$ cat src/rtl/lane_striper_n.sv
// Stripes a serial symbol stream across up to NLANES lanes, one group per output beat; flush pads a partial group.
// Latency: a completed group appears on out/validout one edge later. Backpressure: ready drops only while a finished group waits in STALL.
module lane_striper_n #(
  parameter int             NLANES = 4,
  parameter int             DW     = 8,
  parameter logic [DW-1:0]  PAD    = DW'(8'hBC)
) (
  input  logic                   clk4f,
  input  logic                   reset,
  input  logic [DW-1:0]          in,
  input  logic                   validin,
  output logic                   ready,
  input  logic                   flush,
  input  logic [1:0]             lane_mode,
  output logic [NLANES*DW-1:0]   out,
  output logic [NLANES-1:0]      validout,
  input  logic                   out_ready
);

  localparam int PW = $clog2(NLANES) + 1;

  typedef enum logic [1:0] {EMPTY, FILL, STALL} state_t;

  state_t                 state;
  logic [PW-1:0]          ptr;
  logic [PW-1:0]          grp_l;
  logic [NLANES*DW-1:0]   acc;
  logic [NLANES-1:0]      stall_msk;

  int                     sel_n;
  logic [PW-1:0]          sel_l;
  logic [PW-1:0]          cur_l;
  logic [PW-1:0]          ptr_nxt;
  logic                   fire;
  logic                   done;
  logic [NLANES*DW-1:0]   grp_dat;
  logic [NLANES-1:0]      grp_msk;

  assign ready = (state != STALL);
  assign fire  = validin & ready;

  always_comb begin
    unique case (lane_mode)
      2'd0:    sel_n = 1;
      2'd1:    sel_n = 2;
      2'd2:    sel_n = 4;
      default: sel_n = 8;
    endcase
    if (sel_n > NLANES) sel_n = NLANES;
    sel_l = PW'(sel_n);
  end

  // The lane count is taken live only for the first symbol of a group.
  assign cur_l   = (ptr == '0) ? sel_l : grp_l;
  assign ptr_nxt = ptr + PW'(fire);
  assign done    = ready & ((fire & (ptr_nxt == cur_l)) | (flush & (ptr_nxt != '0)));

  // Group as it would leave this cycle: same-cycle symbol merged, tail padded, inactive lanes zeroed.
  always_comb begin
    grp_dat = '0;
    grp_msk = '0;
    for (int i = 0; i < NLANES; i++) begin
      if (PW'(i) < cur_l) begin
        grp_msk[i] = 1'b1;
        if (fire && (PW'(i) == ptr))
          grp_dat[i*DW +: DW] = in;
        else if (PW'(i) < ptr)
          grp_dat[i*DW +: DW] = acc[i*DW +: DW];
        else
          grp_dat[i*DW +: DW] = PAD;
      end
    end
  end

  always_ff @(posedge clk4f or negedge reset) begin
    if (!reset) begin
      state     <= EMPTY;
      ptr       <= '0;
      grp_l     <= '0;
      acc       <= '0;
      stall_msk <= '0;
      out       <= '0;
      validout  <= '0;
    end else begin
      unique case (state)
        EMPTY, FILL: begin
          if (done) begin
            ptr <= '0;
            if ((validout == '0) || out_ready) begin
              out      <= grp_dat;
              validout <= grp_msk;
              state    <= EMPTY;
            end else begin
              acc       <= grp_dat;
              stall_msk <= grp_msk;
              state     <= STALL;
            end
          end else begin
            if (out_ready) validout <= '0;
            if (fire) begin
              for (int i = 0; i < NLANES; i++)
                if (PW'(i) == ptr) acc[i*DW +: DW] <= in;
              if (ptr == '0) grp_l <= sel_l;
              ptr   <= ptr_nxt;
              state <= FILL;
            end
          end
        end
        STALL: begin
          if (out_ready) begin
            out      <= acc;
            validout <= stall_msk;
            state    <= EMPTY;
          end
        end
        default: state <= EMPTY;
      endcase
    end
  end

endmodule

$ cat config.mk
export PLATFORM = asap7
export DESIGN_NAME = lane_striper_n
export DESIGN_NICKNAME = d
export VERILOG_FILES = /design/src/rtl/lane_striper_n.sv
export SDC_FILE = /design/constraint.sdc
export NUM_CORES = 1
export LEC_CHECK = 0
export BUFFER_PORTS_ARGS = -buffer_cell BUFx2_ASAP7_75t_R
export CAP_MARGIN = 10
export CORE_MARGIN = 3
export CORE_UTILIZATION = 35
export CORNER = BC
export DETAILED_ROUTE_END_ITERATION = 12
export SLEW_MARGIN = 20
export SYNTH_ARGS = -nofsm -noshare
export SYNTH_HDL_FRONTEND = slang
export SYNTH_SLANG_ARGS = --single-unit
export TNS_END_PERCENT = 10
$ cat constraint.sdc
# times in ps, capacitances in fF
create_clock -name clk4f -period 307 [get_ports clk4f]
set_input_delay 46.05 -clock clk4f [delete_from_list [all_inputs] [get_ports clk4f]]
set_output_delay 46.05 -clock clk4f [all_outputs]
set_load 2 [all_outputs]
==> qor.yml, run 1 <==
final_cells: 847
setup_viol: 0
grt_first_pass_wirelength_mm: 3.26
crit_path_start_kind: "flip-flop"
via_per_inst: 7.61
critical_path_class: "reg -> reg"
fillers: 1135
cpPeakStageDelay_ps: 58
clkTransAtPathRegs_ps: 19
drt-pass1-iter-count: 4
grt_pass1_vias: 5735
syn_to_final_growth_pct: 14.5
power.density_nw_per_um2: 37300
clockRootBuffer: "BUFx4"
synth_commonest_cells: "INVx1 (88), DFFASRHQNx1 (80), AO21x1 (69)"
synthArstFlopShare_pct: 100
drive_above_1_share_pct: 34.6
power_leakage_nw: 45.1
slew_headroom_pct: 58.7
arrival_ps: 335
synthTopCellsByArea: "DFFASRHQNx1 (38%), OA21x2 (8.0%), AO21x1 (7.6%)"
synthDistinctLibCells: 36
timing.final.crit_period_ps: 290
fin_crit_sh_pct: 94.4
vias: 6449
cts.htree.levels: 3
cts_setup_buffers: 0
hold_slack_ps: 4.67
fin_ws_ps: 17.3
row_count: 54
drt-m2-wl_um: 830
start_util_pct: 36.2
wl_m4_um: 251
place.gp.congestion: 0.560
detail-route-antenna-nets: 0
min_path_type: "in -> reg"
numCtsBuffers: 9
place_inst: 831
yosysTopAreaCell: "DFFASRHQNx1"
syn_inst: 609
critPathCaptureType: "flip-flop"
critPathMaxFanout: 17
yosys.area.top_type_share_pct: 38.4
die_area_um2: 442
grt_max_degree: 37
cap_violations: 0
vdd_drop_max_mv: 6.82
cts-hold-fix-buffers: 0
coreArea_um2: 218
dieHeight_um: 21.0
ioPinCount: 52
clock-sinks: 80
cp_slowest_cell: "DFFASRHQNx1"
tns_ps: 0
yosysMostFrequentCell: "INVx1"
yosys_register_bits: 80
routed-wl-m3_mm: 1.01
hpwlAfterDp_mm: 1.55
pre_cts_ws_ps: 25.9
clock_skew_ps: 3.02
path_cells: "BUFx3 > OR3x1 > AND2x2 > AO21x1 > AO221x1 > AO21x2 > BUFx6f > OA211x2 > AO21x2"
grt.overflow.total: 0
portBuffers: 51
required_ps: 352
yosys_warnings: 1
drc: 0
wirelength_mm: 2.15
nets: 749
synth.yosys.seq_area_share_pct: 38.4
outcome: "completed"
hold_viol: 0
insertion_delay_ps: 49
worstMarginPinSlew_ps: 132
slew_violations: 0
die_width_um: 21.0
crit_top_cell: "AO21x2"
insertedDiodeCount: 0
cts.repair.resized: 0
netlist_area_um2: 79.0
rsz0062_at_grt: "false"
drt_iter0_markers: 143
wl_per_cell_um: 2.54
clk_path_buf_depth: 2
synthFlopType: "DFFASRHQNx1"
max_freq_ghz: 3.45
grt.total_usage_pct: 5.82
syn_area_per_cell_um2: 0.130
cts_tree: "built"
flip-flops by register name, summed over array words and instances (netlist names):
signal and flops:
acc 32, state 2, out 32, validout 4
ptr 3, stall_msk 4, grp_l 3
final timing paths:
kind                                         start                    to  slack (ps)  depth (start not counted)
worst max-delay path            ptr[1]$_DFFE_PN0P_   acc[29]$_DFFE_PN0P_          17                          9
worst min-delay path                     out_ready  state[1]$_DFFE_PN0P_           5                          2
worst max register to register  ptr[1]$_DFFE_PN0P_   acc[29]$_DFFE_PN0P_          17                          9
worst min register to register  out[4]$_DFFE_PN0P_    out[4]$_DFFE_PN0P_          49                          2
max in group asynchronous                    reset  grp_l[0]$_DFFE_PN0P_         219                          2
min in group asynchronous                    reset    out[8]$_DFFE_PN0P_          10                          1
metal layers:
metal,vias up,share of wire [%],track usage (%)
M7,-,0,0
M6,0,0,0
M5,2,2.9,1.37
M4,64,12,2.21
M3,465,47,11.3
M2,3612,39,13.4
M1,2306,-,-
stage by stage:
step           total power, mW  cell area, um^2  util [%]
5_1_grt                   3.50             90.5      41.5
4_1_cts                   3.38             90.5      41.5
3_3_place_gp              3.08             88.6      40.6
3_5_place_dp              3.10             88.6      40.6
2_1_floorplan             2.74             82.5         -
6_report                  3.38             90.5      41.5
cell type report:
type	count	area [um^2]	share of cell area [%]
multi-input cells	394	40.9	45.2
flip-flops and latches	80	30.3	33.5
repair buffers	81	6.87	7.59
inverters	88	3.85	4.25
tie cells	80	3.50	3.87
well taps	108	3.15	3.48
clock buffers	13	1.63	1.80
clock inverters	3	0.262	0.290
placed cells by master, fill, tap and decap left out, types with 14 or more instances in the layout:
cell type / netlist / layout
BUFx2: 30 / 52
NAND2x1: 25 / 25
AOI21x1: 15 / 15
OR3x1: 17 / 17
AO21x1: 69 / 69
BUFx3: 10 / 21
AND3x1: 41 / 41
DFFASRHQNx1: 80 / 80
INVx1: 88 / 88
OA211x2: 41 / 41
OAI21x1: 14 / 14
OR4x1: 17 / 17
TIEHIx1: 1 / 80
AND2x2: 23 / 23
OA21x2: 62 / 62
worst max-delay path: cells and delay by family (launching register included):
kind / cells / cell delay [ps]
flops: 1 / 58
compound gates: 5 / 127
buf+inv: 2 / 50
simple gates: 2 / 43
power breakdown:
part	switching, mW	internal, mW	leakage, nW
sequential	0.120	0.684	9.41
combinational	1.20	1.09	34.2
clock	0.147	0.139	1.53
total	1.46	1.91	45.1
cell families (layout without fill, tap and decap cells):
group / after synthesis / count (layout) / synth area share, %
AND/OR/NAND/NOR: 146 / 146 / 17.1
buffers and inverters: 134 / 185 / 9.82
flip-flops: 80 / 80 / 38.4
AO/OA/AOI/OAI: 247 / 247 / 34.5
other: 1 / 80 / 0.0554
XOR/XNOR: 1 / 1 / 0.203
No activity file was read; power rests on OpenSTA's default activity.
==> run 2: changes to the inputs <==
--- a/config.mk
+++ b/config.mk
@@ -7,6 +7,7 @@
 export LEC_CHECK = 0
 export BUFFER_PORTS_ARGS = -buffer_cell BUFx2_ASAP7_75t_R
 export CAP_MARGIN = 10
+export CORE_ASPECT_RATIO = 1.1
 export CORE_MARGIN = 3
 export CORE_UTILIZATION = 35
 export CORNER = BC
==> qor.yml, run 2 (synthesized netlist as in run 1, its figures left out) <==
routed-wl-m3_mm: 1.03  # was 1.01 mm
fin_crit_sh_pct: 98.9  # was 94.4%
swShare_pct: 43.8  # was 43.4%
slew_violations: 0  # unchanged
max_freq_ghz: 3.29  # was 3.45 GHz
p_int_mw: 1.86  # was 1.91 mW
wl_per_cell_um: 2.46  # was 2.54 um
pwr-share-clk_pct: 7.5  # was 8.5%
die_area_um2: 442  # about the same
detail-route-antenna-nets: 0  # unchanged
numCtsBuffers: 9  # unchanged
arrival_ps: 340  # was 335 ps
rsz0062_at_grt: "false"  # unchanged
r2r-end: "acc[7]$_DFFE_PN0P_"  # was acc[29]$_DFFE_PN0P_
cap_violations: 0  # unchanged
clock_skew_ps: 3.51  # was 3.02 ps
critPathCaptureType: "flip-flop"  # unchanged
slew_headroom_pct: 61.9  # was 58.7%
final_cell_mix: "INVx1 (88), DFFASRHQNx1 (80), TIEHIx1 (80)"  # unchanged
via_per_inst: 7.55  # was 7.61
power_mw: 3.31  # was 3.38 mW
r2r_cells: 9  # unchanged
pwr-share-comb_pct: 68.1  # was 67.7%
cts-hold-fix-buffers: 0  # unchanged
portBuffers: 51  # unchanged
outcome: "completed"  # unchanged
coreArea_um2: 219  # was 218 um^2
grt_first_pass_wirelength_mm: 3.14  # was 3.26 mm
nets: 746  # was 749
die_width_um: 20.3  # was 21.0 um
cts_setup_buffers: 0  # unchanged
row_count: 57  # was 54
clkTransAtPathRegs_ps: 20  # was 19 ps
insertedDiodeCount: 0  # unchanged
drt_iter0_markers: 170  # was 143
wl_m4_um: 230  # was 251 um
fin_ws_ps: 3.24  # was 17.3 ps
hpwlAfterDp_mm: 1.51  # was 1.55 mm
power.density_nw_per_um2: 36800  # was 37,300 nW/um^2
cts.htree.levels: 3  # unchanged
drc: 0  # unchanged
critPathMaxFanout: 23  # was 17
critical_path_class: "reg -> reg"  # unchanged
pre_cts_ws_ps: 16.7  # was 25.9 ps
grt.overflow.total: 0  # unchanged
tns_ps: 0  # unchanged
place.gp.congestion: 0.589  # was 0.560
seq_power_share_pct: 24.4  # was 23.8%
dieHeight_um: 21.8  # was 21.0 um
drt-m2-wl_um: 773  # was 830 um
syn_to_final_growth_pct: 13.8  # was 14.5%
hold_viol: 0  # unchanged
setup_viol: 0  # unchanged
min_path_type: "in -> async"  # was in -> reg
crit_path_start_kind: "flip-flop"  # unchanged
fillers: 1178  # was 1,135
drt-pass1-iter-count: 4  # unchanged
cts_tree: "built"  # unchanged
grt_pass1_vias: 5610  # was 5,735
cts.repair.resized: 0  # unchanged
clk_path_buf_depth: 2  # unchanged
vdd_drop_max_mv: 7.20  # was 6.82 mV
grt.total_usage_pct: 5.54  # was 5.82%
insertion_delay_ps: 49  # about the same
vias: 6416  # was 6,449
r2r-start: "ptr[0]$_DFFE_PN0P_"  # was ptr[1]$_DFFE_PN0P_
wirelength_mm: 2.09  # was 2.15 mm
required_ps: 343  # was 352 ps
ioPinCount: 52  # unchanged
grt_max_degree: 60  # was 37
p_switching_mw: 1.45  # was 1.46 mW
power_leakage_nw: 44.3  # was 45.1 nW
drive_above_1_share_pct: 34.4  # was 34.6%
r2r_setup_slack_ps: 3  # was 17 ps
crit_path_start: "ptr[0]$_DFFE_PN0P_"  # was ptr[1]$_DFFE_PN0P_
reg.largest.list: "acc x32, out x32"  # unchanged
start_util_pct: 36.0  # was 36.2%
timing.final.crit_period_ps: 304  # was 290 ps
final_common_cell: "INVx1"  # unchanged
clock-sinks: 80  # unchanged
worstMarginPinSlew_ps: 122  # was 132 ps
clockRootBuffer: "BUFx4"  # unchanged
==> run 2: area by class of cell <==
type                            count  area, um^2  share of cell area [%]
Multi-Input combinational cell    394        40.9                    45.5
Sequential cell                    80        30.3                    33.7
Timing Repair Buffer               78        6.43                    7.15
Inverter                           88        3.85                    4.28
Tie cell                           80        3.50                    3.89
Tap cell                          114        3.32                    3.70
Clock buffer                       12        1.24                    1.38
Clock inverter                      4       0.350                   0.389
==> run 2: metrics by stage <==
stage,util (%),instances,hold WS (ps),cell area (um^2)
floorplan,-,688,29.1,82.5
global placement,40.3,834,47.9,88.3
detailed placement,40.3,834,48.4,88.3
CTS,41.0,850,2.22,89.9
global route,41.0,850,1.71,89.9
finish,41.0,850,4.63,89.9
==> run 2: worst max-delay path by stage <==
stage,endpoint
2_1_floorplan,acc[6]$_DFFE_PN0P_
3_5_place_dp,acc[18]$_DFFE_PN0P_
5_1_grt,acc[3]$_DFFE_PN0P_
4_1_cts,acc[18]$_DFFE_PN0P_
3_3_place_gp,acc[18]$_DFFE_PN0P_
6_report,acc[7]$_DFFE_PN0P_
==> run 2: layer usage <==
layer	track usage (%)	part of all wire, %	vias up
M7	0	0	-
M6	0	0	0
M5	1.50	2.5	0
M4	1.54	11	59
M3	11.3	49	477
M2	12.6	37	3580
M1	-	-	2300
==> run 2: critical path, cell delays in order (launching register included) <==
cell         delay (ps)
DFFASRHQNx1          65
BUFx3                28
OR3x1                25
NAND2x1              13
AND3x1               21
OA31x2               33
OAI21x1              11
BUFx3                26
OAI21x1              35
AO21x2               20
==> run 2: power groups by stage <==
| stage | registers, mW | clock network (mW) | logic (mW) |
|---|---|---|---|
| 6_report | 0.807 | 0.249 | 2.25 |
| 4_1_cts | 0.807 | 0.253 | 2.25 |
| 5_1_grt | 0.817 | 0.265 | 2.35 |
| 3_3_place_gp | 0.817 | 0 | 2.23 |
| 2_1_floorplan | 0.792 | 0 | 1.95 |
| 3_5_place_dp | 0.819 | 0 | 2.25 |
==> run 3: changes to the inputs <==
--- a/config.mk
+++ b/config.mk
@@ -5,6 +5,7 @@
 export SDC_FILE = /design/constraint.sdc
 export NUM_CORES = 1
 export LEC_CHECK = 0
+export ABC_AREA = 1
 export BUFFER_PORTS_ARGS = -buffer_cell BUFx2_ASAP7_75t_R
 export CAP_MARGIN = 10
 export CORE_ASPECT_RATIO = 1.1
==> qor.yml, run 3 <==
outcome: "completed"  # unchanged
setup_viol: 0  # unchanged
syn_to_final_growth_pct: 16.0  # was 13.8%
start_util_pct: 36.1  # was 36.0%
crit_path_start_kind: "flip-flop"  # unchanged
vias: 6020  # was 6,416
min_path_type: "in -> async"  # unchanged
dieHeight_um: 22.6  # was 21.8 um
critical_path_class: "reg -> reg"  # unchanged
insertion_delay_ps: 50  # was 49 ps
critPathMaxFanout: 11  # was 23
numCtsBuffers: 9  # unchanged
worstMarginPinSlew_ps: 135  # was 122 ps
yosys_warnings: 1  # unchanged
cap_violations: 0  # unchanged
slew_violations: 0  # unchanged
hold_viol: 0  # unchanged
fillers: 1319  # was 1,178
hold_slack_ps: 1.01  # was 4.63 ps
clock_skew_ps: 3.43  # was 3.51 ps
yosys.area.top_type_share_pct: 34.5  # was 38.4%
hpwlAfterDp_mm: 1.52  # was 1.51 mm
slew_headroom_pct: 57.7  # was 61.9%
wl_m4_um: 161  # was 230 um
synthFlopType: "DFFASRHQNx1"  # unchanged
pre_cts_ws_ps: -3.68  # was 16.7 ps
fin_crit_sh_pct: 96.9  # was 98.9%
synthDistinctLibCells: 35  # was 36
insertedDiodeCount: 0  # unchanged
r2r_setup_slack_ps: 10  # was 3 ps
clk_path_buf_depth: 2  # unchanged
final_common_cell: "NAND2x1"  # was INVx1
synth.yosys.seq_area_share_pct: 34.5  # was 38.4%
grt_max_degree: 73  # was 60
clockRootBuffer: "BUFx4"  # unchanged
portBuffers: 51  # unchanged
place_inst: 942  # was 834
grt_pass1_vias: 5610  # unchanged
drt_iter0_markers: 104  # was 170
drc: 0  # unchanged
clkTransAtPathRegs_ps: 21  # was 20 ps
required_ps: 344  # was 343 ps
grt_first_pass_wirelength_mm: 3.08  # was 3.14 mm
vdd_drop_max_mv: 7.63  # was 7.20 mV
r2r_cells: 14  # was 9
drt-pass1-iter-count: 4  # unchanged
reg.largest.list: "acc x32, out x32"  # unchanged
cts.htree.levels: 3  # unchanged
syn_area_per_cell_um2: 0.127  # was 0.130 um^2
final_cell_mix: "NAND2x1 (186), INVx1 (92), DFFASRHQNx1 (80), TIEHIx1 (80), OAI21x1 (61)"  # was INVx1 (88), DFFASRHQNx1 (80), TIEHIx1 (80)
cts_tree: "built"  # unchanged
r2r-start: "state[0]$_DFFE_PN0P_"  # was ptr[0]$_DFFE_PN0P_
routed-wl-m3_um: 979  # was 1.03 mm
wl_per_cell_um: 2.04  # was 2.46 um
max_freq_ghz: 3.36  # was 3.29 GHz
tns_ps: 0  # unchanged
die_width_um: 21.1  # was 20.3 um
drt-m2-wl_um: 783  # was 773 um
die_area_um2: 478  # was 442 um^2
r2r-end: "acc[5]$_DFFE_PN0P_"  # was acc[7]$_DFFE_PN0P_
detail-route-antenna-nets: 0  # unchanged
wirelength_mm: 1.98  # was 2.09 mm
place.gp.congestion: 0.558  # was 0.589
power.density_nw_per_um2: 33400  # was 36,800 nW/um^2
yosys_register_bits: 80  # unchanged
fin_ws_ps: 9.64  # was 3.24 ps
ioPinCount: 52  # unchanged
clock-sinks: 80  # unchanged
row_count: 60  # was 57
netlist_area_um2: 88.0  # was 79.0 um^2
yosysTopAreaCell: "DFFASRHQNx1"  # unchanged
cpPeakStageDelay_ps: 55  # was 65 ps
grt.total_usage_pct: 5.05  # was 5.54%
nets: 862  # was 746
yosysMostFrequentCell: "NAND2x1"  # was INVx1
final_cells: 972  # was 850
synth_commonest_cells: "NAND2x1 (192), INVx1 (92), DFFASRHQNx1 (80)"  # was INVx1 (88), DFFASRHQNx1 (80), AO21x1 (69)
syn_inst: 694  # was 609
power_leakage_nw: 52.8  # was 44.3 nW
drive_above_1_share_pct: 22.1  # was 34.4%
via_per_inst: 6.19  # was 7.55
coreArea_um2: 244  # was 219 um^2
cp_slowest_cell: "DFFASRHQNx1"  # unchanged
arrival_ps: 335  # was 340 ps
grt.overflow.total: 0  # unchanged
critPathCaptureType: "flip-flop"  # unchanged
timing.final.crit_period_ps: 297  # was 304 ps
synthArstFlopShare_pct: 100  # unchanged
path_cells: "INVx1 > OAI21x1 > XOR2x2 > AOI21x1 > INVx1 > OAI21x1 > OAI21x1 > BUFx6f > NAND2x2 > BUFx3 > NAND2x2 > NAND2x1 > NAND2x1 > NAND2x2"  # was BUFx3 > OR3x1 > NAND2x1 > AND3x1 > OA31x2 > OAI21x1 > BUFx3 > OAI21x1 > AO21x2
synthTopCellsByArea: "DFFASRHQNx1 (34%), NAND2x1 (19%), OAI21x1 (8.1%)"  # was DFFASRHQNx1 (38%), OA21x2 (8.0%), AO21x1 (7.6%)
## run 3: changes by cell type after synthesis, moves of 19 or more
cell / delta
NOR2x1: +38
AO21x1: -19
OAI21x1: +47
OA211x2: -41
NAND2x1: +167
OA21x2: -57
AND3x1: -33
NAND2x2: +36
## run 3: kinds of logic after synthesis
family | count (synthesis) | synth area share, %
and+or+nand+nor | 319 | 35.3
AOI/OAI and AO/OA | 167 | 21.6
buffers and inverters | 126 | 8.46
DFF | 80 | 34.5
xor gates and xnor gates | 1 | 0.182
other | 1 | 0.0497
## run 3: per-layer routing
metal	GRT usage, %	vias to the layer above	part of all wire [%]
M4	1.79	45	8.1
M2	11.0	3321	40
M6	0	0	0
M3	10.3	240	49
M7	0	-	0
M5	1.35	0	2.8
M1	-	2414	-
## run 3: power by group
| group | total, mW | leakage (nW) | switching [mW] | internal (mW) |
|---|---|---|---|---|
| registers | 0.704 | 8.68 | 0.128 | 0.576 |
| logic | 2.45 | 42.9 | 1.57 | 0.882 |
| clock network | 0.252 | 1.19 | 0.165 | 0.0867 |
## run 3: worst max-delay path by stage
stage	start	endpoint	cells past startpoint	slack (ps)
after CTS	ptr[1]$_DFFE_PN0P_	acc[27]$_DFFE_PN0P_	12	-4
after global placement	validin	acc[16]$_DFFE_PN0P_	14	-3
after global routing	state[0]$_DFFE_PN0P_	acc[13]$_DFFE_PN0P_	14	-0.1
after floorplan	ptr[2]$_DFFE_PN0P_	acc[10]$_DFFE_PN0P_	12	11
after detailed placement	ptr[1]$_DFFE_PN0P_	acc[13]$_DFFE_PN0P_	12	-4
final	state[0]$_DFFE_PN0P_	acc[5]$_DFFE_PN0P_	14	10
## run 3: critical path: cells and delay by family (launching register included)
kind | cells | cell delay [ps]
buffers and inverters | 4 | 68
AND/OR/NAND/NOR | 5 | 63
flip-flops | 1 | 55
XOR/XNOR | 1 | 29
AO/OA/AOI/OAI | 4 | 62
## run 3: stage by stage
step | area, um^2 | utilization, % | power [mW]
floorplan | 91.5 | - | 2.77
global placement | 98.3 | 40.3 | 3.07
detailed placement | 98.3 | 40.3 | 3.07
CTS | 101 | 41.2 | 3.35
global route | 102 | 41.8 | 3.56
finish | 102 | 41.8 | 3.41
## run 3: final cells by class
class	instances	area, um^2	share of cell area [%]
multi-input cells	487	50.5	49.5
flip-flops and latches	80	30.3	29.7
repair buffers	89	7.83	7.67
inverters	100	4.62	4.53
well taps	120	3.50	3.43
tie cells	80	3.50	3.43
clock buffers	9	0.919	0.900
clock inverters	7	0.860	0.842
## run 3: timing repair
action / CTS / global route
setup buffers: 3 / 11
hold buffers: 0 / 0
gates resized for setup: 2 / 6
endpoints found under the setup margin: 29 / 60
pin swaps: 5 / 3
